Note: the PDK is modified. The flow below ran on IHP SG13G2 with a modified .lib file, in which the cells' delays, pin capacitances and power were randomly rescaled. The results are therefore not those of the original IHP SG13G2. The other PDK files (.lef, .gds, wire RC) are unchanged.

`src/rtl/core_wb_writeback.sv`:
```
// core_wb_writeback
// Write-back stage controller. ALU and LSU results enter a small in-order
// pending queue through valid/ready handshakes. The queue drains one
// register-file write per cycle. A forwarding lookup lets the ID stage see
// results that are queued but not yet written.

module core_wb_writeback #(
   parameter int FIFO_DEPTH = 4
) (
   input  logic                            clk,
   input  logic                            rst_n,

   input  logic                            alu_valid,
   output logic                            alu_ready,
   input  logic [4:0]                      alu_rd,
   input  logic [31:0]                     alu_data,

   input  logic                            lsu_valid,
   output logic                            lsu_ready,
   input  logic [4:0]                      lsu_rd,
   input  logic [31:0]                     lsu_data,

   output logic [4:0]                      write_addr,
   output logic [31:0]                     write_data,
   output logic                            write_en,

   input  logic [4:0]                      fwd_0_addr,
   output logic                            fwd_0_hit,
   output logic [31:0]                     fwd_0_data,
   input  logic [4:0]                      fwd_1_addr,
   output logic                            fwd_1_hit,
   output logic [31:0]                     fwd_1_data,

   output logic [$clog2(FIFO_DEPTH):0]     pending_count
);

   localparam int AW = $clog2(FIFO_DEPTH);
   localparam int CW = AW + 1;

   logic [AW-1:0] wr_ptr_q, wr_ptr_d;
   logic [AW-1:0] rd_ptr_q, rd_ptr_d;
   logic [CW-1:0] count_q,  count_d;

   logic [4:0]    mem_rd_q   [FIFO_DEPTH];
   logic [4:0]    mem_rd_d   [FIFO_DEPTH];
   logic [31:0]   mem_data_q [FIFO_DEPTH];
   logic [31:0]   mem_data_d [FIFO_DEPTH];

   logic          lsu_push;
   logic          alu_push;
   logic          pop;
   logic [AW-1:0] fwd_idx;

   // Readiness comes only from the registered occupancy. A same-cycle pop is
   // not credited, so there is never a path from valid to ready. The ALU
   // needs two free slots because it may arrive alongside an LSU result.
   assign lsu_ready = (count_q <= CW'(FIFO_DEPTH - 1));
   assign alu_ready = (count_q <= CW'(FIFO_DEPTH - 2));

   // Results targeting x0 finish the handshake but are discarded.
   assign lsu_push = lsu_valid && lsu_ready && (lsu_rd != 5'd0);
   assign alu_push = alu_valid && alu_ready && (alu_rd != 5'd0);
   assign pop      = (count_q != '0);

   // Write port, driven straight from the queue head.
   assign write_en      = pop;
   assign write_addr    = pop ? mem_rd_q[rd_ptr_q]   : 5'd0;
   assign write_data    = pop ? mem_data_q[rd_ptr_q] : 32'd0;
   assign pending_count = count_q;

   // Next-state for the queue: LSU enqueues first (older), then the ALU.
   always_comb begin
      // NOTE: every signal written here gets a default first, so no path
      // leaves it unassigned and no latch is inferred.
      mem_rd_d   = mem_rd_q;
      mem_data_d = mem_data_q;
      wr_ptr_d   = wr_ptr_q;
      // NOTE: blocking assignments inside always_comb let wr_ptr_d advance
      // between the two pushes; sequential blocks use non-blocking only.
      if (lsu_push) begin
         mem_rd_d[wr_ptr_d]   = lsu_rd;
         mem_data_d[wr_ptr_d] = lsu_data;
         wr_ptr_d             = wr_ptr_d + AW'(1);
      end
      if (alu_push) begin
         mem_rd_d[wr_ptr_d]   = alu_rd;
         mem_data_d[wr_ptr_d] = alu_data;
         wr_ptr_d             = wr_ptr_d + AW'(1);
      end
      rd_ptr_d = pop ? (rd_ptr_q + AW'(1)) : rd_ptr_q;
      count_d  = count_q + CW'(lsu_push) + CW'(alu_push) - CW'(pop);
   end

   // Forwarding: scan valid entries oldest to newest so the newest match
   // overwrites any older one. The head being written this cycle is included.
   always_comb begin
      fwd_0_hit  = 1'b0;
      fwd_0_data = 32'd0;
      fwd_1_hit  = 1'b0;
      fwd_1_data = 32'd0;
      fwd_idx    = '0;
      for (int i = 0; i < FIFO_DEPTH; i++) begin
         fwd_idx = rd_ptr_q + AW'(i);
         if (CW'(i) < count_q) begin
            if ((fwd_0_addr != 5'd0) && (mem_rd_q[fwd_idx] == fwd_0_addr)) begin
               fwd_0_hit  = 1'b1;
               fwd_0_data = mem_data_q[fwd_idx];
            end
            if ((fwd_1_addr != 5'd0) && (mem_rd_q[fwd_idx] == fwd_1_addr)) begin
               fwd_1_hit  = 1'b1;
               fwd_1_data = mem_data_q[fwd_idx];
            end
         end
      end
   end

   // Pointer and occupancy state; reset empties the queue immediately.
   always_ff @(posedge clk or negedge rst_n) begin
      if (!rst_n) begin
         wr_ptr_q <= '0;
         rd_ptr_q <= '0;
         count_q  <= '0;
      end else begin
         wr_ptr_q <= wr_ptr_d;
         rd_ptr_q <= rd_ptr_d;
         count_q  <= count_d;
      end
   end

   // Queue storage.
   // NOTE: storage is deliberately not reset; entries are only ever read
   // when the count marks them valid, so stale contents are never visible.
   always_ff @(posedge clk) begin
      mem_rd_q   <= mem_rd_d;
      mem_data_q <= mem_data_d;
   end

endmodule

```
`config.mk`:
```
export PLATFORM = ihp-sg13g2
export DESIGN_NAME = core_wb_writeback
export DESIGN_NICKNAME = d
export VERILOG_FILES = /design/src/rtl/core_wb_writeback.sv
export SDC_FILE = /design/constraint.sdc
export NUM_CORES = 1
export LEC_CHECK = 0
export BUFFER_PORTS_ARGS = -buffer_cell sg13g2_buf_2
export CORE_MARGIN = 18
export CORE_UTILIZATION = 65
export CTS_CLUSTER_DIAMETER = 30
export DETAILED_ROUTE_END_ITERATION = 7
export LIB_FILES = /design/modified/sg13g2_stdcell_typ_1p20V_25C.lib
export PLACE_DENSITY = 0.89
export SETUP_SLACK_MARGIN = 0.02
export SYNTH_ARGS = -nofsm -noshare
export SYNTH_HDL_FRONTEND = slang
export SYNTH_SLANG_ARGS = --single-unit
```
`constraint.sdc`:
```
create_clock -name clk -period 4.07 [get_ports clk]
set_input_delay 0.814 -clock clk [delete_from_list [all_inputs] [get_ports clk]]
set_output_delay 0.814 -clock clk [all_outputs]
set_load 0.02 [all_outputs]
```
`ihp-sg13g2_excerpts/config.mk`:
```
# Some lines of ihp-sg13g2/config.mk
# A value set with ?= is a default, which the design's own settings replace.
export DONT_USE_CELLS += \
sg13g2_lgcp_1 \
sg13g2_sighold \
sg13g2_slgcp_1 \
sg13g2_dfrbp_2
export IO_PLACER_V ?= Metal2
export IO_PLACER_H ?= Metal3
export CORE_MARGIN ?= 17.5
export PLACE_DENSITY ?= 0.65
export MIN_ROUTING_LAYER    ?= Metal2
export MAX_ROUTING_LAYER    ?= Metal5
```
`ihp-sg13g2_excerpts/tech.lef`:
```
# Some lines of ihp-sg13g2/lef/sg13g2_tech.lef
LAYER Metal1
  TYPE ROUTING ;
  DIRECTION HORIZONTAL ;
  PITCH 0.42 ;
  WIDTH 0.16 ;
END Metal1
LAYER Metal2
  TYPE ROUTING ;
  DIRECTION VERTICAL ;
  PITCH 0.48 ;
  WIDTH 0.20 ;
END Metal2
LAYER Metal3
  TYPE ROUTING ;
  DIRECTION HORIZONTAL ;
  PITCH 0.42 ;
  WIDTH 0.20 ;
END Metal3
LAYER Metal4
  TYPE ROUTING ;
  DIRECTION VERTICAL ;
  PITCH 0.48 ;
  WIDTH 0.20 ;
END Metal4
LAYER Metal5
  TYPE ROUTING ;
  DIRECTION HORIZONTAL ;
  PITCH 0.42 ;
  WIDTH 0.20 ;
END Metal5
# Some lines of ihp-sg13g2/lef/sg13g2_stdcell.lef
SITE CoreSite
  CLASS CORE ;
  SIZE 0.48 BY 3.78 ;
END CoreSite
```
`ihp-sg13g2_excerpts/setRC.tcl`:
```
# Some lines of ihp-sg13g2/setRC.tcl
# Resistance in kohm and capacitance in pF, per um of wire. Final timing uses extracted values instead.
set_layer_rc -layer Metal2 -resistance 2.53519E-03 -capacitance 1.69121E-04
set_layer_rc -layer Metal3 -resistance 1.54329E-03 -capacitance 1.82832E-04
set_layer_rc -layer Metal4 -resistance 6.31424E-04 -capacitance 1.66454E-04
set_layer_rc -layer Metal5 -resistance 6.84051E-04 -capacitance 8.57431E-05
set_wire_rc -signal -resistance 2.07259E-03 -capacitance 1.73072E-04
set_wire_rc -clock -resistance 2.48603E-03 -capacitance 1.44812E-04
```
`ihp-sg13g2_excerpts/modified/cells.lib`:
```
/* Modified .lib (not the original IHP SG13G2 values) */
/* Excerpt of the modified library that the flow read. Cells: for some kinds of gate, the type with
   the most total area after synthesis of run 1. It also covers part of the worst setup path after
   layout of run 1. Some of that path's arcs have their delay table, with only the index points near
   the path's slews and loads. Of an arc's conditions, only those that set its delay on the path are
   kept. Further tables are examples, with their first few index points only. Other cells,
   attributes and tables are omitted. */
/* /design/modified/sg13g2_stdcell_typ_1p20V_25C.lib (modified) */
library (sg13g2_stdcell_typ_1p20V_25C) {
  delay_model : table_lookup;
  capacitive_load_unit (1,pf);
  leakage_power_unit : "1pW";
  time_unit : "1ns";
  voltage_unit : "1V";
  nom_voltage : 1.2;
  power_lut_template (POWER_7x7ds1) {
    variable_1 : input_transition_time;
    variable_2 : total_output_net_capacitance;
  }
  lu_table_template (TIMING_DELAY_7x7ds1) {
    variable_1 : input_net_transition;
    variable_2 : total_output_net_capacitance;
  }
  power_lut_template (passive_POWER_7x1ds1) {
    variable_1 : input_transition_time;
  }
  cell (sg13g2_a221oi_1) {
    area : 14.5152;
    pin (Y) {
      direction : "output";
      function : "!((A1*A2)+(B1*B2)+C1)";
      timing () {
        related_pin : "B1";
        timing_sense : negative_unate;
        timing_type : combinational;
        when : "(A1 * !A2 * B2 * !C1)";
        cell_fall (TIMING_DELAY_7x7ds1) {
          index_1 ("0.0186, 0.0966");
          index_2 ("0.001, 0.0234");
          values ( \
            "0.0456987, 0.140543", \
            "0.0772352, 0.182867" \
          );
        }
      }
    }
    pin (A1) {
      direction : "input";
      capacitance : 0.00350053;
      rise_capacitance : 0.00347067;
      fall_capacitance : 0.00353038;
    }
    pin (A2) {
      direction : "input";
      capacitance : 0.00354291;
      rise_capacitance : 0.0035999;
      fall_capacitance : 0.00348594;
    }
    pin (B1) {
      direction : "input";
      capacitance : 0.00345095;
      rise_capacitance : 0.00344113;
      fall_capacitance : 0.00346076;
    }
    pin (B2) {
      direction : "input";
      capacitance : 0.0035643;
      rise_capacitance : 0.00364059;
      fall_capacitance : 0.00348801;
    }
    pin (C1) {
      direction : "input";
      capacitance : 0.00336996;
      rise_capacitance : 0.00346138;
      fall_capacitance : 0.00327855;
    }
  }
  cell (sg13g2_a22oi_1) {
    area : 10.8486;
    cell_leakage_power : 124.979;
    pin (Y) {
      direction : "output";
      function : "!((A1*A2)+(B1*B2))";
    }
    pin (A1) {
      direction : "input";
      capacitance : 0.00366226;
      rise_capacitance : 0.00363507;
      fall_capacitance : 0.00368945;
    }
    pin (A2) {
      direction : "input";
      capacitance : 0.00365291;
      rise_capacitance : 0.00371353;
      fall_capacitance : 0.00359231;
    }
    pin (B1) {
      direction : "input";
      capacitance : 0.00358469;
      rise_capacitance : 0.00374656;
      fall_capacitance : 0.00342283;
    }
    pin (B2) {
      direction : "input";
      capacitance : 0.00355816;
      rise_capacitance : 0.00363297;
      fall_capacitance : 0.00348336;
    }
  }
  cell (sg13g2_and3_1) {
    area : 12.7008;
    cell_leakage_power : 142.262;
    pin (X) {
      direction : "output";
      function : "(A*B*C)";
    }
    pin (A) {
      direction : "input";
      capacitance : 0.00235822;
      rise_capacitance : 0.0023516;
      fall_capacitance : 0.00236483;
    }
    pin (B) {
      direction : "input";
      capacitance : 0.0023384;
      rise_capacitance : 0.00237757;
      fall_capacitance : 0.00229923;
    }
    pin (C) {
      direction : "input";
      capacitance : 0.00234591;
      rise_capacitance : 0.00239625;
      fall_capacitance : 0.00229557;
    }
  }
  cell (sg13g2_and4_1) {
    area : 14.5152;
    pin (X) {
      direction : "output";
      function : "(A*B*C*D)";
      timing () {
        related_pin : "C";
        timing_sense : positive_unate;
        timing_type : combinational;
        cell_rise (TIMING_DELAY_7x7ds1) {
          index_1 ("0.0966, 0.174, 0.3294");
          index_2 ("0.001, 0.0234");
          values ( \
            "0.185303, 0.279663", \
            "0.209684, 0.305341", \
            "0.24807, 0.347295" \
          );
        }
      }
    }
    pin (A) {
      direction : "input";
      capacitance : 0.00220389;
      rise_capacitance : 0.00219145;
      fall_capacitance : 0.00221632;
    }
    pin (B) {
      direction : "input";
      capacitance : 0.00232108;
      rise_capacitance : 0.00235314;
      fall_capacitance : 0.00228902;
    }
    pin (C) {
      direction : "input";
      capacitance : 0.00231681;
      rise_capacitance : 0.00235752;
      fall_capacitance : 0.00227609;
    }
    pin (D) {
      direction : "input";
      capacitance : 0.00232421;
      rise_capacitance : 0.0023737;
      fall_capacitance : 0.00227471;
    }
  }
  cell (sg13g2_buf_1) {
    area : 7.2576;
    cell_leakage_power : 125.761;
    pin (X) {
      direction : "output";
      function : "A";
      timing () {
        related_pin : "A";
        timing_sense : positive_unate;
        timing_type : combinational;
        cell_rise (TIMING_DELAY_7x7ds1) {
          index_1 ("0.0186, 0.0966, 0.174, 0.3294");
          index_2 ("0.001, 0.0234, 0.039, 0.0648");
          values ( \
            "0.0581501, 0.134919, 0.185902, 0.270058", \
            "0.0970799, 0.174597, 0.225664, 0.309687", \
            "0.121432, 0.199811, 0.250781, 0.334946", \
            "0.155502, 0.237164, 0.288038, 0.371822" \
          );
        }
      }
    }
    pin (A) {
      direction : "input";
      capacitance : 0.00278397;
      rise_capacitance : 0.00282006;
      fall_capacitance : 0.00274788;
    }
  }
  cell (sg13g2_dfrbpq_1) {
    area : 48.9888;
    cell_leakage_power : 454.359;
    pin (Q) {
      direction : "output";
      function : "IQ";
    }
    pin (CLK) {
      direction : "input";
      capacitance : 0.00299125;
      rise_capacitance : 0.0032069;
      fall_capacitance : 0.00273967;
      internal_power () {
        rise_power (passive_POWER_7x1ds1) {
          index_1 ("0.0186, 0.0966");
          values ( \
            "0.015576, 0.0150313" \
          );
        }
      }
    }
    pin (D) {
      direction : "input";
      capacitance : 0.00153319;
      rise_capacitance : 0.00152229;
      fall_capacitance : 0.0015441;
    }
    pin (RESET_B) {
      direction : "input";
      capacitance : 0.00549359;
      rise_capacitance : 0.00550432;
      fall_capacitance : 0.00548465;
    }
    ff (IQ,IQN) {
      clear : "RESET_B'";
      clocked_on : "CLK";
      next_state : "D";
    }
  }
  cell (sg13g2_dfrbpq_2) {
    area : 50.8032;
    pin (Q) {
      direction : "output";
      function : "IQ";
      timing () {
        related_pin : "CLK";
        timing_sense : non_unate;
        timing_type : rising_edge;
        cell_rise (TIMING_DELAY_7x7ds1) {
          index_1 ("0.0186, 0.0966, 0.174");
          index_2 ("0.078, 0.1296");
          values ( \
            "0.257352, 0.322515", \
            "0.291483, 0.356732", \
            "0.314806, 0.379935" \
          );
        }
      }
    }
    pin (CLK) {
      direction : "input";
      capacitance : 0.00300138;
      rise_capacitance : 0.0032174;
      fall_capacitance : 0.00274937;
    }
    pin (D) {
      direction : "input";
      capacitance : 0.00153714;
      rise_capacitance : 0.0015264;
      fall_capacitance : 0.0015479;
    }
    pin (RESET_B) {
      direction : "input";
      capacitance : 0.00554118;
      rise_capacitance : 0.00555237;
      fall_capacitance : 0.00553186;
    }
    ff (IQ,IQN) {
      clear : "RESET_B'";
      clocked_on : "CLK";
      next_state : "D";
    }
  }
  cell (sg13g2_inv_1) {
    area : 5.4432;
    cell_leakage_power : 68.6735;
    pin (Y) {
      direction : "output";
      function : "!(A)";
      timing () {
        related_pin : "A";
        timing_sense : negative_unate;
        timing_type : combinational;
        cell_rise (TIMING_DELAY_7x7ds1) {
          index_1 ("0.0186, 0.0966");
          index_2 ("0.001, 0.0234");
          values ( \
            "0.027968, 0.11546", \
            "0.0541734, 0.173235" \
          );
        }
      }
    }
    pin (A) {
      direction : "input";
      capacitance : 0.00237998;
      rise_capacitance : 0.00242294;
      fall_capacitance : 0.00233704;
    }
  }
  cell (sg13g2_mux4_1) {
    area : 38.1024;
    cell_leakage_power : 418.478;
    pin (X) {
      direction : "output";
      function : "(A0*(!S0*!S1))+(A1*(S0*!S1))+(A2*(!S0*S1))+(A3*(S0*S1))";
      timing () {
        related_pin : "S0";
        timing_sense : negative_unate;
        timing_type : combinational;
        when : "(A2 * !A3 * S1)";
        cell_fall (TIMING_DELAY_7x7ds1) {
          index_1 ("0.174, 0.3294, 0.6408");
          index_2 ("0.001, 0.0234, 0.039");
          values ( \
            "0.394721, 0.517408, 0.57805", \
            "0.451209, 0.573605, 0.634001", \
            "0.535601, 0.658405, 0.7186" \
          );
        }
      }
      internal_power () {
        related_pin : "S1";
        rise_power (POWER_7x7ds1) {
          index_1 ("0.0186, 0.0966, 0.174");
          index_2 ("0.001, 0.0234");
          values ( \
            "0.00892376, 0.0092828", \
            "0.00927584, 0.00971072", \
            "0.00960218, 0.0099311" \
          );
        }
      }
    }
    pin (A0) {
      direction : "input";
      capacitance : 0.0033667;
      rise_capacitance : 0.00341931;
      fall_capacitance : 0.00331409;
    }
    pin (A1) {
      direction : "input";
      capacitance : 0.00333929;
      rise_capacitance : 0.00338867;
      fall_capacitance : 0.00328992;
    }
    pin (A2) {
      direction : "input";
      capacitance : 0.00336507;
      rise_capacitance : 0.00341559;
      fall_capacitance : 0.00331455;
    }
    pin (A3) {
      direction : "input";
      capacitance : 0.0034398;
      rise_capacitance : 0.0034889;
      fall_capacitance : 0.00339069;
    }
    pin (S0) {
      direction : "input";
      capacitance : 0.00998102;
      rise_capacitance : 0.0118951;
      fall_capacitance : 0.00806695;
    }
    pin (S1) {
      direction : "input";
      capacitance : 0.00607184;
      rise_capacitance : 0.00613869;
      fall_capacitance : 0.00600499;
    }
  }
  cell (sg13g2_nand2_1) {
    area : 7.2576;
    cell_leakage_power : 71.4961;
    pin (Y) {
      direction : "output";
      function : "!(A*B)";
      timing () {
        related_pin : "A";
        timing_sense : negative_unate;
        timing_type : combinational;
        cell_rise (TIMING_DELAY_7x7ds1) {
          index_1 ("0.0186, 0.0966");
          index_2 ("0.001, 0.0234");
          values ( \
            "0.0222636, 0.0851231", \
            "0.0428315, 0.126923" \
          );
        }
      }
    }
    pin (A) {
      direction : "input";
      capacitance : 0.0024819;
      rise_capacitance : 0.00251777;
      fall_capacitance : 0.00244603;
    }
    pin (B) {
      direction : "input";
      capacitance : 0.00256118;
      rise_capacitance : 0.00266259;
      fall_capacitance : 0.00245977;
    }
  }
  cell (sg13g2_nor4_1) {
    area : 10.8864;
    cell_leakage_power : 106.745;
    pin (Y) {
      direction : "output";
      function : "!(A+B+C+D)";
      timing () {
        related_pin : "A";
        timing_sense : negative_unate;
        timing_type : combinational;
        cell_rise (TIMING_DELAY_7x7ds1) {
          index_1 ("0.0186, 0.0966");
          index_2 ("0.001, 0.0234, 0.039");
          values ( \
            "0.145996, 0.482079, 0.713122", \
            "0.177863, 0.514928, 0.746556" \
          );
        }
      }
    }
    pin (A) {
      direction : "input";
      capacitance : 0.00379317;
      rise_capacitance : 0.00374955;
      fall_capacitance : 0.00383678;
    }
    pin (B) {
      direction : "input";
      capacitance : 0.00381381;
      rise_capacitance : 0.00380221;
      fall_capacitance : 0.00382539;
    }
    pin (C) {
      direction : "input";
      capacitance : 0.00377486;
      rise_capacitance : 0.00379244;
      fall_capacitance : 0.00375727;
    }
    pin (D) {
      direction : "input";
      capacitance : 0.00359739;
      rise_capacitance : 0.00371406;
      fall_capacitance : 0.00348073;
    }
  }
  cell (sg13g2_o21ai_1) {
    area : 9.072;
    cell_leakage_power : 107.644;
    pin (Y) {
      direction : "output";
      function : "!((A1+A2)*B1)";
      timing () {
        related_pin : "A1";
        timing_sense : negative_unate;
        timing_type : combinational;
        cell_rise (TIMING_DELAY_7x7ds1) {
          index_1 ("0.0186, 0.0966, 0.174");
          index_2 ("0.001, 0.0234");
          values ( \
            "0.0795414, 0.266116", \
            "0.113464, 0.304678", \
            "0.135522, 0.33768" \
          );
        }
      }
      internal_power () {
        related_pin : "B1";
        rise_power (POWER_7x7ds1) {
          index_1 ("0.0186, 0.0966, 0.174");
          index_2 ("0.001, 0.0234");
          values ( \
            "0.00277909, 0.00362184", \
            "0.00252741, 0.00323452", \
            "0.00277073, 0.00299714" \
          );
        }
      }
    }
    pin (A1) {
      direction : "input";
      capacitance : 0.00316926;
      rise_capacitance : 0.00325633;
      fall_capacitance : 0.00308218;
    }
    pin (A2) {
      direction : "input";
      capacitance : 0.00314016;
      rise_capacitance : 0.00331589;
      fall_capacitance : 0.00296444;
    }
    pin (B1) {
      direction : "input";
      capacitance : 0.00301705;
      rise_capacitance : 0.00310164;
      fall_capacitance : 0.00293246;
    }
  }
  cell (sg13g2_or2_1) {
    area : 9.072;
    cell_leakage_power : 60.8944;
    pin (X) {
      direction : "output";
      function : "(A+B)";
      timing () {
        related_pin : "A";
        timing_sense : positive_unate;
        timing_type : combinational;
        cell_rise (TIMING_DELAY_7x7ds1) {
          index_1 ("0.0186, 0.0966, 0.174");
          index_2 ("0.001, 0.0234, 0.039");
          values ( \
            "0.0597487, 0.129681, 0.17572", \
            "0.0991422, 0.16963, 0.215725", \
            "0.124547, 0.195956, 0.242008" \
          );
        }
      }
    }
    pin (A) {
      direction : "input";
      capacitance : 0.00264156;
      rise_capacitance : 0.00263145;
      fall_capacitance : 0.00265166;
    }
    pin (B) {
      direction : "input";
      capacitance : 0.00245792;
      rise_capacitance : 0.00251339;
      fall_capacitance : 0.00240244;
    }
  }
  cell (sg13g2_tiehi) {
    area : 7.2576;
    cell_leakage_power : 55.1628;
    pin (L_HI) {
      direction : "output";
      function : "1";
    }
  }
  cell (sg13g2_xnor2_1) {
    area : 14.5152;
    cell_leakage_power : 214.244;
    pin (Y) {
      direction : "output";
      function : "!(A^B)";
      timing () {
        related_pin : "A";
        timing_sense : non_unate;
        timing_type : combinational;
        cell_rise (TIMING_DELAY_7x7ds1) {
          index_1 ("0.0186, 0.0966, 0.174, 0.3294");
          index_2 ("0.001, 0.0234");
          values ( \
            "0.0745227, 0.255389", \
            "0.112255, 0.299459", \
            "0.135695, 0.337523", \
            "0.166976, 0.404851" \
          );
        }
      }
    }
    pin (A) {
      direction : "input";
      capacitance : 0.00713967;
      rise_capacitance : 0.00718182;
      fall_capacitance : 0.00709752;
    }
    pin (B) {
      direction : "input";
      capacitance : 0.00646215;
      rise_capacitance : 0.0064892;
      fall_capacitance : 0.0064351;
    }
  }
}
```
The following results are with the modified .lib, not the original.
# After elaboration in Yosys (flattened, before gate mapping)
# Cells that the tools add are included.
[totals]
word_cells = 142
ff_bits = 155
[classes]
n_lt_le_gt_ge = 14
n_eq_ne = 8
n_bitwise = 6
mux = 76
addsub = 8
n_reduce_logical = 19
[ops]
columns = ["cell", "n"]
rows = [
  ["32-bit two-way mux", 27],
  ["32-bit binary-select mux with 2-bit select", 4],
  ["128-bit bitwise mux", 2],
  ["128-bit two-way mux", 2],
  ["32-bit demux with 2-bit select", 2],
  ["5-bit two-way mux", 11],
  ["5-bit binary-select mux with 2-bit select", 4],
  ["20-bit bitwise mux", 2],
  ["5-bit equality test", 8],
  ["20-bit two-way mux", 2],
  ["5-bit demux with 2-bit select", 2],
  ["5-bit nonzero test", 4],
  ["3-bit greater-or-equal comparator (second input constant)", 6],
  ["2-bit NOT with 3-bit output", 6],
  ["1-bit two-way mux", 16],
  ["1-bit logical AND", 14],
  ["2-bit by 1-bit adder with 2-bit output (second input constant)", 3],
  ["3-bit by 1-bit adder with 3-bit output", 2],
  ["3-bit by 2-bit <= comparator with 1-bit output (second input constant)", 2],
  ["1-bit by 3-bit less-than comparator with 1-bit output (first input constant)", 2],
  ["2-bit by 3-bit less-than comparator with 1-bit output (first input constant)", 2],
  ["3-bit by 1-bit less-than comparator with 1-bit output (second input constant)", 2],
  ["2-bit adder (second input constant)", 2],
  ["2-bit two-way mux", 2],
  ["2 further kinds", 2],
]

# Logic depth before layout (Yosys ltp)
# Gate-level depths: netlist of run 1.
[depth]
word_depth = 14
ltp_mapped = 12
mapped_depth_nobuf = 7

# Least setup slack after synthesis of run 1
# OpenSTA, ideal clock, no wires.
[synth_path]
kind = "input -> output"
from = "in fwd_1_addr[2]"
to = "out fwd_1_data[23]"
path_stages = 10
required_time_ns = 3.256
t_arrival_ns = 2.327
setup_slack_ns = 0.929
path_cell_list = "buf_2 nor4_1 and2_1 buf_1 nand2b_1 or4_1 buf_2 buf_1 o21ai_1 o21ai_1"
[synth_via]
elab_chain_len = 10
[synth_rtl]
columns = ["item", "line_no", "rtl"]
rows = [
  ["start, declared", "30", "input logic [4:0] fwd_1_addr,"],
  ["5-bit equality test / 5-bit nonzero test (equally long branches)", "109", "if ((fwd_1_addr != 5'd0) && (mem_rd_q[fwd_idx] == fwd_1_addr)) begin"],
  ["1-bit logical AND", "109", ""],
  ["32-bit two-way mux", "109", ""],
  ["32-bit two-way mux", "104", "if (CW'(i) < count_q) begin"],
  ["32-bit two-way mux", "109", ""],
  ["32-bit two-way mux", "104", ""],
  ["32-bit two-way mux", "109", ""],
  ["32-bit two-way mux", "104", ""],
  ["32-bit two-way mux", "109", ""],
  ["32-bit two-way mux (*)", "104", ""],
  ["end, declared", "32", "output logic [31:0] fwd_1_data,"],
]
# Mark *: on every way between the ends. The rest lies on a longest branch, timed or not.

# Final worst setup path of run 1
[layout_path]
from = "reg rd_ptr_q[1]"
to = "out fwd_1_data[21]"
[layout_via]
elab_chain_len = 14
[layout_rtl]
columns = ["item", "line_no", "rtl"]
rows = [
  ["start, declared", "41", "logic [AW-1:0] rd_ptr_q, rd_ptr_d;"],
  ["start signal, assigned", "125", "rd_ptr_q <= rd_ptr_d;"],
  ["branches (longest 13 deep; another with 2-bit by 1-bit adder with 2-bit output)", "--", ""],
  ["32-bit two-way mux (*)", "104", ""],
]
# Every way passes the cells marked *. The select of a mux whose other input is x is not followed.

# The excerpt's cells in the synthesized netlist of run 1
[synth_cell_usage]
columns = ["cell", "n", "area_um2"]
rows = [
  ["dfrbpq_1", 155, 7593.3],
  ["o21ai_1", 310, 2812.3],
  ["mux4_1", 51, 1943.2],
  ["a22oi_1", 148, 1605.6],
  ["nand2_1", 176, 1277.3],
  ["buf_1", 161, 1168.5],
  ["a221oi_1", 65, 943.5],
  ["and3_1", 63, 800.2],
  ["inv_1", 122, 664.1],
  ["and4_1", 33, 479.0],
  ["xnor2_1", 28, 406.4],
  ["nor4_1", 37, 402.8],
  ["or2_1", 6, 54.4],
  ["tiehi", 1, 7.3],
  ["types not in the excerpt (18)", 456, 5443.2],
  ["total", 1812, 25601.0],
]

# Slew, load and delay along the final worst setup path of run 1
# Loads are pin plus wire capacitance. Wire resistance can move a delay away from a plain table lookup.
[layout_launch]
kind = "register -> output"
launch_clk_at_ns = 0.4861
[layout_arcs]
columns = ["cell", "pins", "edge_in_out", "input_wire_delay_ns", "input_slew_ns", "load_cap_pF", "arc_delay_ns"]
rows = [
  ["dfrbpq_2", "CLK -> Q", "rise -> rise", 0.0000, 0.0326, 0.0880, 0.2755],
  ["buf_2", "A -> X", "rise -> rise", 0.0003, 0.1675, 0.0785, 0.2716],
  ["mux4_1", "S0 -> X", "rise -> fall", 0.0005, 0.1942, 0.0198, 0.5047],
  ["xnor2_1", "A -> Y", "fall -> rise", 0.0002, 0.1435, 0.0119, 0.2214],
  ["buf_1", "A -> X", "rise -> rise", 0.0001, 0.1848, 0.0061, 0.1415],
  ["buf_1", "A -> X", "rise -> rise", 0.0001, 0.0462, 0.0197, 0.1362],
  ["buf_2", "A -> X", "rise -> rise", 0.0001, 0.1027, 0.0608, 0.2169],
  ["buf_1", "A -> X", "rise -> rise", 0.0019, 0.1527, 0.0316, 0.2195],
  ["and4_1", "C -> X", "rise -> rise", 0.0005, 0.1581, 0.0045, 0.2196],
  ["a221oi_1", "B1 -> Y", "rise -> fall", 0.0000, 0.0522, 0.0077, 0.0890],
  ["o21ai_1", "A1 -> Y", "fall -> rise", 0.0001, 0.1213, 0.0144, 0.2372],
  ["buf_2", "A -> X", "rise -> rise", 0.0003, 0.2090, 0.0234, 0.1890],
]
[layout_path_end]
t_arrival_ns = 3.2127
required_time_ns = 3.2560
setup_slack_ns = 0.0433

The following results are with the modified .lib, not the original.
==> flow_summary.toml, run 1 <==
[floorplanning]
die_area_mm2 = 0.0550
floorplan.tapcells = 0
fp-row-count = 52
die_w_um = 234
coreArea_mm2 = 0.0390
floorplan.die.height_um = 234
initial_utilization_pct = 65.7
io_pins = 197

[flow_run]
maxCapViolations = 0

[route]
post_drt_wl_per_cell_um = 35.1
drt_iter0_drc = 2127
drc = 0
antenna_violating_nets_post_route = 0
vias = 17100
vias_per_cell = 7.63
first_pass_iters = 8
routed_wl_um = 78400

[sta]
final_hold_viol_count = 0
timing.fmax_ghz = 0.248
finalSetupViolations = 0
grt_setup_unrepaired = "yes"
period_minus_slack_ns = 4.03
timing.final.crit_share_pct = 98.9
setup_total_negative_slack_ns = 0
slew_viol_final = 0
tightestPinTransition_ns = 1.08
pins_over_their_fanout_limit = 1
clock_skews_ns = 0.0127
relative_slew_slack_pct = 57.1

[synthesis]
avg_cell_area_syn_um2 = 14.1
syn-cell-area_mm2 = 0.0256
yosys_warnings = 1
synthTopCellsByArea = "sg13g2_dfrbpq_1 (30%), sg13g2_o21ai_1 (11%), sg13g2_mux4_1 (7.6%)"
netlist_instances = 1812
yosysTopAreaCell = "sg13g2_dfrbpq_1"
synth_top_cell_area_share_pct = 29.7
synth_seq_cells = 155
yosysUniqueCellTypes = 32
synth.yosys.seq_area_share_pct = 29.7

[critical_path]
worstPathRequired_ns = 3.26
critPathArrivalTime_ns = 3.21
rrSetupSlack_ns = 1.38
critPathKind = "register to output pin"
r2r-start = "pending_count[2]$_DFF_PN0_"
setup.worst_path.end_class = "output pin"
rr_worst_depth = 7
reg2reg_to = "mem_data_q[6]$_DFF_P_"
timing.critical_path.fanout_max = 8
worstSetupStartpointType = "register"

[finish]
insertedDiodeCount = 0
fin_nets = 2321
layout.cells.most_common = "sg13g2_o21ai_1"
finalCoreUtilization_pct = 77.0
area_growth_syn_to_layout_pct = 17.1
final_layout_size_suffix_gt1_share_pct = 14.1
most-common-layout-cells = "sg13g2_o21ai_1 (310), sg13g2_buf_2 (246), sg13g2_buf_1 (218)"
fill_cells = 1634

[pwr]
p_sw_share_pct = 37.9
cellInternalPower_w = 0.00897
static-leakage-power_nw = 753
pwr-share-comb_pct = 53.9
power.share.sequential_pct = 34.1
pwr_density_cell_mw_per_mm2 = 481
share_clk_of_total_power_pct = 12.0
netSwitchingPower_w = 0.00547
vdd_drop_max_v = 0.0124

[global_routing]
grt_first_pass_wirelength_um = 116000
use_metal3_pct = 26.0
globalRoutemetal2Util_pct = 44.2
antenna_violations_before_repair = 0
grt_pass1_vias = 15800
gr-usage-metal4_pct = 4.66
global_route.usage.total_pct = 18.1
grt-ovfl-total = 0
gr-max-usage-layer = "Metal2"
largest_net_degree_at_the_start_of_global_routing = 17

[worst_hold_path]
hold_path.class = "register to register"
worstHoldPathCells = 2
hold_path.startpoint = "mem_data_q[76]$_DFF_P_"
min_delay_worst_endpoint = "mem_data_q[76]$_DFF_P_"

[clock_network]
clock_input_transition_at_the_sequential_cells_of_the_worst_setup_and_hold_paths_ns = 0.03
cts-root-to-sink-buffers = 3
htreeDepth = 5
cts_tree = "built"
cts-root-buf = "sg13g2_buf_8"
tritoncts.num_buffers = 49
worst_skew_pair.late_latency_ns = 0.49
cts_sinks = 155

[run_status]
status = "finished with violations"
failed_checks = "fanout limit"

[place]
hpwlAfterDp_um = 58800
buffer_ports.inserted = 196
gpl.final_weighted_congestion = 0.579
power groups by stage:
stage	combinational, W	sequential (W)	clock (W)
global route	0.00818	0.00497	0.00179
finish	0.00778	0.00492	0.00173
detailed placement	0.00732	0.00489	0
global placement	0.00709	0.00483	0
CTS	0.00747	0.00489	0.00171
floorplan	0.00572	0.00468	0
kinds of logic after synthesis:
| logic type | after synthesis | share of synthesized area, % |
|---|---|---|
| AOI/OAI and AO/OA | 568 | 22.6 |
| xor gates and xnor gates | 43 | 2.44 |
| buffers and inverters | 368 | 11.2 |
| DFF | 155 | 29.7 |
| muxes | 153 | 14.8 |
| other | 1 | 0.0283 |
| and+or+nand+nor | 524 | 19.3 |
state kept, by name (all words and copies together), names as in the netlist:
name	cells
wr_ptr_q	2
mem_data_q	128
mem_rd_q	20
pending_count	3
rd_ptr_q	2
routing by layer:
metal | wire length, µm | share of wire, %
Metal4 | 12800 | 16
Metal2 | 33700 | 43
Metal3 | 31400 | 40
Metal5 | 540 | 0.69
worst max-delay path by stage:
stage,from,end,cells past startpoint
after CTS,rd_ptr_q[1]$_DFFE_PN0P_,fwd_0_data[21],11
after floorplan,fwd_1_addr[2],fwd_1_data[23],10
after global routing,rd_ptr_q[0]$_DFFE_PN0P_,fwd_1_data[22],12
final,rd_ptr_q[1]$_DFFE_PN0P_,fwd_1_data[21],11
after global placement,fwd_0_addr[4],fwd_0_data[15],11
after detailed placement,rd_ptr_q[0]$_DFFE_PN0P_,fwd_0_data[18],11
repair_timing:
action,in CTS,in global routing
hold buffers,0,0
resized for setup,8,38
pin swaps,1,8
setup buffers,2,8
endpoints found under the setup margin,56,51
endpoints found under the hold margin,0,0
cell usage after synthesis:
cell               n
sg13g2_o21ai_1   310
sg13g2_nand2_1   176
sg13g2_buf_1     161
sg13g2_dfrbpq_1  155
sg13g2_a22oi_1   148
sg13g2_inv_1     122
sg13g2_mux2_1    102
sg13g2_buf_2      67
sg13g2_a221oi_1   65
sg13g2_nand2b_1   65
sg13g2_and3_1     63
sg13g2_mux4_1     51
sg13g2_and2_1     43
sg13g2_nor3_1     43
sg13g2_a21oi_1    42
sg13g2_nand3_1    41
sg13g2_nor4_1     37
sg13g2_and4_1     33
sg13g2_xnor2_1    28
sg13g2_xor2_1     15
sg13g2_buf_8       9
sg13g2_nor2_1      9
sg13g2_or2_1       6
sg13g2_buf_4       5
sg13g2_a21o_1      3
sg13g2_buf_16      3
sg13g2_nand4_1     2
sg13g2_nor2b_1     2
sg13g2_nor4_2      2
sg13g2_or4_1       2
sg13g2_inv_2       1
sg13g2_tiehi       1
metrics by stage:
step	instance area [µm²]	setup WS [ns]	instances	hold slack (ns)	power, W
after floorplan	26700	0.929	1959	0.264	0.0104
after global placement	28200	0.431	2172	0.287	0.0119
after detailed placement	28200	0.312	2172	0.302	0.0122
after CTS	29800	0.0152	2228	0.309	0.0141
after global routing	30000	-0.0257	2236	0.326	0.0149
final	30000	0.0433	2236	0.315	0.0144
worst max-delay path, stage by stage, from the launching register on:
cell,delay [ns]
sg13g2_dfrbpq_2,0.28
sg13g2_buf_2,0.27
sg13g2_mux4_1,0.50
sg13g2_xnor2_1,0.22
sg13g2_buf_1,0.14
sg13g2_buf_1,0.14
sg13g2_buf_2,0.22
sg13g2_buf_1,0.22
sg13g2_and4_1,0.22
sg13g2_a221oi_1,0.09
sg13g2_o21ai_1,0.24
sg13g2_buf_2,0.19
cell type report:
type / instances / area (µm²) / share of cell area [%]
Multi-Input combinational cell: 1288 / 15200 / 50.6
Sequential cell: 155 / 7600 / 25.3
Timing Repair Buffer: 468 / 3920 / 13.1
Clock buffer: 54 / 1550 / 5.17
Tie cell: 148 / 1070 / 3.58
Inverter: 123 / 671 / 2.24
Note: power is estimated with default switching activity, not from simulation.
==> inputs of run 2 (changes only) <==
Settings changed: CTS_BUF_LIST set to sg13g2_buf_4 sg13g2_buf_8 sg13g2_buf_16.
The following results are with the modified .lib, not the original.
==> run 2 against run 1 <==
The flow still finishes with violations (fanout limit). Flip-flop and latch count did not move. Combinational power about the same. Sequential share of layout area is essentially flat. Wire length barely moved. Clock power about the same. Sequential power hardly changed. Die area is the same. Cell area barely moved. Via count grew 0.21%. Global-route usage fell by 0.21 points.
==> flow_summary.toml, run 2 (synthesis gave the netlist of run 1 again) <==
[critical_path]
timing.critical_path.slowest_cell_delay_ns = 0.47
critical_path.most_common_cell = "sg13g2_buf_2"
rrSetupSlack_ns = 1.49
rr_worst_depth = 8
critPathKind = "register to output pin"
timing.critical_path.max_delay_family = "buffers and inverters"
timing.critical_path.depth = 10
worstSetupStartpoint = "rd_ptr_q[0]$_DFFE_PN0P_"
critical_path_buf_inv_count = 4
worstPathRequired_ns = 3.26
critical_path_sink = "fwd_0_data[21]"
worstSetupStartpointType = "register"
timing.critical_path.fanout_max = 8
cell_at_the_slowest_stage_of_the_critical_path = "sg13g2_mux4_1"
setup.worst_path.end_class = "output pin"
crit_path_cell_trace = "buf_8, mux4_1, xor2_1, nor4_1, and2_2, nor2_1, buf_2, buf_2, a221oi_1, buf_2"
reg2reg_to = "mem_data_q[19]$_DFF_P_"
r2r-start = "pending_count[2]$_DFF_PN0_"
critPathArrivalTime_ns = 3.24

[place]
gpl.final_weighted_congestion = 0.579
dp_cells = 2172
place_area_mm2 = 0.0282
buffer_ports.inserted = 196
hpwlAfterDp_um = 58800
place_worst_setup_slack_ns = 0.312

[floorplanning]
die_area_mm2 = 0.0550
die_w_um = 234
fp-row-count = 52
initial_utilization_pct = 65.7
coreArea_mm2 = 0.0390
floorplan.die.height_um = 234
io_pins = 197
floorplan.tapcells = 0

[pwr]
finalPower_w = 0.0144
pwr_density_cell_mw_per_mm2 = 481
static-leakage-power_nw = 753
vdd_drop_max_v = 0.00774

[global_routing]
grt-ovfl-total = 0
grt_first_pass_wirelength_um = 115000
largest_net_degree_at_the_start_of_global_routing = 17
grt_pass1_vias = 15800
antenna_violations_before_repair = 0
global_route.usage.total_pct = 17.9

[clock_network]
tritoncts.num_buffers = 49
cts_sinks = 155
cts_hold_buf = 0
htreeDepth = 5
cts-root-to-sink-buffers = 3
clock_input_transition_at_the_sequential_cells_of_the_worst_setup_and_hold_paths_ns = 0.04
cts_tree = "built"
worst_skew_pair.late_latency_ns = 0.49
cts-root-buf = "sg13g2_buf_8"

[route]
vias = 17100
vias_per_cell = 7.64
routed_wl_um = 78500
metal4_wirelength_um = 12400
drt_iter0_drc = 2165
post_drt_wl_per_cell_um = 35.1
drc = 0
first_pass_iters = 7
dr_wl_metal3_um = 31700
wirelength_metal2_um = 33600
antenna_violating_nets_post_route = 0

[worst_hold_path]
hold_path.class = "register to register"

[finish]
area_growth_syn_to_layout_pct = 17.1
layout.cells.most_common = "sg13g2_o21ai_1"
final_layout_size_suffix_gt1_share_pct = 13.7
fill_cells = 1632
insertedDiodeCount = 0
fin_nets = 2323
layoutNonFillerInstCount = 2238
largest_register_ffs = 128
fin_area_mm2 = 0.0300
most-common-layout-cells = "sg13g2_o21ai_1 (310), sg13g2_buf_2 (236), sg13g2_buf_1 (224)"
regMostFlops = "mem_data_q"

[sta]
finalSetupViolations = 0
grt_setup_unrepaired = "yes"
layout_setup_ws_ns = 0.0130
tightestPinTransition_ns = 0.945
timing.final.crit_share_pct = 99.7
pins_over_their_fanout_limit = 1
clock_skews_ns = 0.0134
fin_worst_hold_slack_ns = 0.314
period_minus_slack_ns = 4.06
relative_slew_slack_pct = 62.3
timing.fmax_ghz = 0.246
slew_viol_final = 0
final_hold_viol_count = 0

[flow_run]
maxCapViolations = 0

[run_status]
status = "finished with violations"
failed_checks = "fanout limit"
==> run 2: worst min-delay path, stage by stage (launching register included) <==
cell	delay [ns]
sg13g2_dfrbpq_1	0.18
sg13g2_o21ai_1	0.06
sg13g2_nand2_1	0.04
==> run 2: stage by stage <==
step	utilization (%)	TNS (ns)
4_1_cts	76.5	0
3_5_place_dp	72.5	0
3_3_place_gp	72.5	0
6_report	76.9	0
5_1_grt	76.9	-0.184
2_1_floorplan	-	0
==> run 2: where the power goes <==
group / internal [W] / switching, W / total, W
combinational: 0.00350 / 0.00429 / 0.00778
sequential: 0.00437 / 0.000556 / 0.00493
clock: 0.00108 / 0.000622 / 0.00171
==> run 2: cell type report <==
class | instances | area, µm² | area share, %
multi-input cells | 1288 | 15200 | 50.6
tie cells | 148 | 1070 | 3.58
clock inverters | 5 | 27.2 | 0.0908
clock buffers | 49 | 1500 | 5.02
repair buffers | 470 | 3930 | 13.1
inverters | 123 | 671 | 2.24
flip-flops and latches | 155 | 7600 | 25.3
==> run 2: worst min-delay path by stage <==
stage	start	endpoint	cells after the start
5_1_grt	mem_data_q[95]$_DFF_P_	mem_data_q[95]$_DFF_P_	2
3_3_place_gp	mem_data_q[95]$_DFF_P_	mem_data_q[95]$_DFF_P_	2
4_1_cts	mem_data_q[95]$_DFF_P_	mem_data_q[95]$_DFF_P_	2
3_5_place_dp	mem_data_q[71]$_DFF_P_	mem_data_q[71]$_DFF_P_	2
6_report	mem_data_q[77]$_DFF_P_	mem_data_q[77]$_DFF_P_	2
2_1_floorplan	mem_data_q[95]$_DFF_P_	mem_data_q[95]$_DFF_P_	2
==> run 2: what timing repair did <==
action | 4_1_cts | 5_1_grt
endpoints found under the setup margin | 58 | 52
setup buffers | 2 | 10
pin swaps | 1 | 4
resized for setup | 9 | 35
==> run 2: layer usage <==
layer	vias up	global-route usage, %	share of wire, %
Metal1	7435	-	-
Metal2	7806	43.5	43
Metal3	1739	25.8	40
Metal4	114	4.57	16
Metal5	-	0.240	0.95
==> inputs of run 3 (changes only) <==
Settings changed: CORE_UTILIZATION 65 to 45, PLACE_DENSITY 0.89 to unset.
The following results are with the modified .lib, not the original.
==> run 3 against run 2 <==
The flow still finishes with violations (fanout limit). Largest cell class unchanged. Final cell count grew 1.4%. Clock skew shrank 0.0058 ns. First-iteration DRC count shrank 39%. Largest power group unchanged. Critical path depth is the same. Sequential power shrank 1%. Fmax grew 3.7%. Core utilization shrank 22 points. Via count shrank 8.6%. Critical endpoint is now fwd_1_data[28]. Flip-flop and latch count is the same. Wire length shrank 3.7%.
==> flow_summary.toml, run 3 (synthesis gave the netlist of run 1 again) <==
[pwr]
static-leakage-power_nw = 1670
pwr_density_cell_mw_per_mm2 = 472
vdd_drop_max_v = 0.0112

[clock_network]
cts-root-buf = "sg13g2_buf_8"
cts_sinks = 155
cts-root-to-sink-buffers = 3
worst_skew_pair.late_latency_ns = 0.50
htreeDepth = 5
cts_tree = "built"
clock_input_transition_at_the_sequential_cells_of_the_worst_setup_and_hold_paths_ns = 0.03
tritoncts.num_buffers = 49

[floorplanning]
die_area_mm2 = 0.0754
initial_utilization_pct = 45.9
coreArea_mm2 = 0.0558
die_w_um = 275
io_pins = 197
floorplan.die.height_um = 275
floorplan.tapcells = 0
fp-row-count = 62

[sta]
relative_slew_slack_pct = 63.1
clock_skews_ns = 0.00758
final_hold_viol_count = 0
slew_viol_final = 0
tightestPinTransition_ns = 0.925
timing.fmax_ghz = 0.256
pins_over_their_fanout_limit = 1
layout_setup_ws_ns = 0.159
finalSetupViolations = 0
grt_setup_unrepaired = "yes"
period_minus_slack_ns = 3.91
timing.final.crit_share_pct = 96.1

[critical_path]
rrSetupSlack_ns = 1.50
timing.critical_path.max_delay_family = "buffers and inverters"
setup.worst_path.end_class = "output pin"
critical_path.most_common_cell = "sg13g2_buf_2"
crit_path_cell_trace = "buf_8, mux4_1, xnor2_1, nand4_1, nor4_2, buf_4, buf_2, a221oi_1, o21ai_1, buf_2"
worstPathRequired_ns = 3.26
timing.critical_path.slowest_cell_delay_ns = 0.41
critPathKind = "register to output pin"
worstSetupStartpointType = "register"
timing.critical_path.fanout_max = 8
critical_path_buf_inv_count = 4
cell_at_the_slowest_stage_of_the_critical_path = "sg13g2_mux4_1"
critPathArrivalTime_ns = 3.10

[global_routing]
grt-ovfl-total = 0
grt_first_pass_wirelength_um = 111000
global_route.usage.total_pct = 12.6
antenna_violations_before_repair = 0
grt_pass1_vias = 15100
largest_net_degree_at_the_start_of_global_routing = 17

[finish]
most-common-layout-cells = "sg13g2_o21ai_1 (310), sg13g2_buf_2 (257), sg13g2_buf_1 (224)"
regMostFlops = "mem_data_q"
final_layout_size_suffix_gt1_share_pct = 15.1
area_growth_syn_to_layout_pct = 18.7
largest_register_ffs = 128
fin_nets = 2354
fin_area_mm2 = 0.0304
fill_cells = 3237
insertedDiodeCount = 0
layout.cells.most_common = "sg13g2_o21ai_1"

[flow_run]
maxCapViolations = 0

[route]
vias = 15600
drc = 0
antenna_violating_nets_post_route = 0
routed_wl_um = 75500
post_drt_wl_per_cell_um = 33.3
metal4_wirelength_um = 6360
drt_iter0_drc = 1319
vias_per_cell = 6.88
dr_wl_metal3_um = 33400
wirelength_metal2_um = 35400
first_pass_iters = 5

[place]
hpwlAfterDp_um = 59500
gpl.final_weighted_congestion = 0.556
place_worst_setup_slack_ns = 0.230
buffer_ports.inserted = 196
place_area_mm2 = 0.0284

[worst_hold_path]
hold_path.class = "register to register"

[run_status]
failed_checks = "fanout limit"
status = "finished with violations"
-- run 3: path summary, 6_finish.rpt --
check	from	to	depth (start not counted)
max	rd_ptr_q[0]$_DFFE_PN0P_	fwd_1_data[28]	10
min	mem_data_q[65]$_DFF_P_	mem_data_q[65]$_DFF_P_	2
max reg2reg	pending_count[2]$_DFF_PN0_	mem_data_q[14]$_DFF_P_	7
min reg2reg	mem_data_q[65]$_DFF_P_	mem_data_q[65]$_DFF_P_	2
max in group asynchronous	rst_n	pending_count[0]$_DFF_PN0_	1
min in group asynchronous	rst_n	pending_count[2]$_DFF_PN0_	1
-- run 3: area by class of cell --
class	count	area, µm²	share of cell area (%)
clock inverters	5	27.2	0.0896
clock buffers	49	1500	4.95
multi-input cells	1288	15200	50.0
repair buffers	501	4310	14.2
inverters	123	671	2.21
flip-flops and latches	155	7600	25.0
tie cells	148	1070	3.53
-- run 3: through the flow --
stage | cells | hold WS [ns] | total power [W] | utilization (%) | setup TNS [ns]
finish | 2269 | 0.312 | 0.0143 | 54.5 | 0
CTS | 2247 | 0.312 | 0.0141 | 53.8 | 0
detailed placement | 2187 | 0.303 | 0.0123 | 50.9 | 0
floorplan | 1959 | 0.264 | 0.0104 | - | 0
global route | 2269 | 0.334 | 0.0150 | 54.5 | -0.0378
global placement | 2187 | 0.299 | 0.0122 | 50.9 | 0
-- run 3: report_power, final --
group	internal, W	switching (W)	total [W]
Clock	0.00109	0.000632	0.00172
Combinational	0.00360	0.00416	0.00776
Sequential	0.00437	0.000500	0.00487
-- run 3: layer usage --
metal   share of wire [%]  track usage, %
Metal4                8.4            1.14
Metal3                 44            20.0
Metal5               0.44           0.117
Metal2                 47            30.5
-- run 3: what timing repair did --
action                                  CTS  global route
endpoints found under the setup margin   65            61
pin swaps                                 4            21
hold buffers                              0             0
setup buffers                             6            22
cloned                                    0             0
gates resized for setup                  25            50
-- run 3: worst register-to-register path: stages (launching register included) --
cell and delay, ns:
sg13g2_dfrbpq_1 0.23, sg13g2_nand2b_1 0.16, sg13g2_a21o_1 0.22, sg13g2_nor3_1 0.75
sg13g2_or2_1 0.40, sg13g2_buf_1 0.33, sg13g2_buf_1 0.25, sg13g2_o21ai_1 0.11
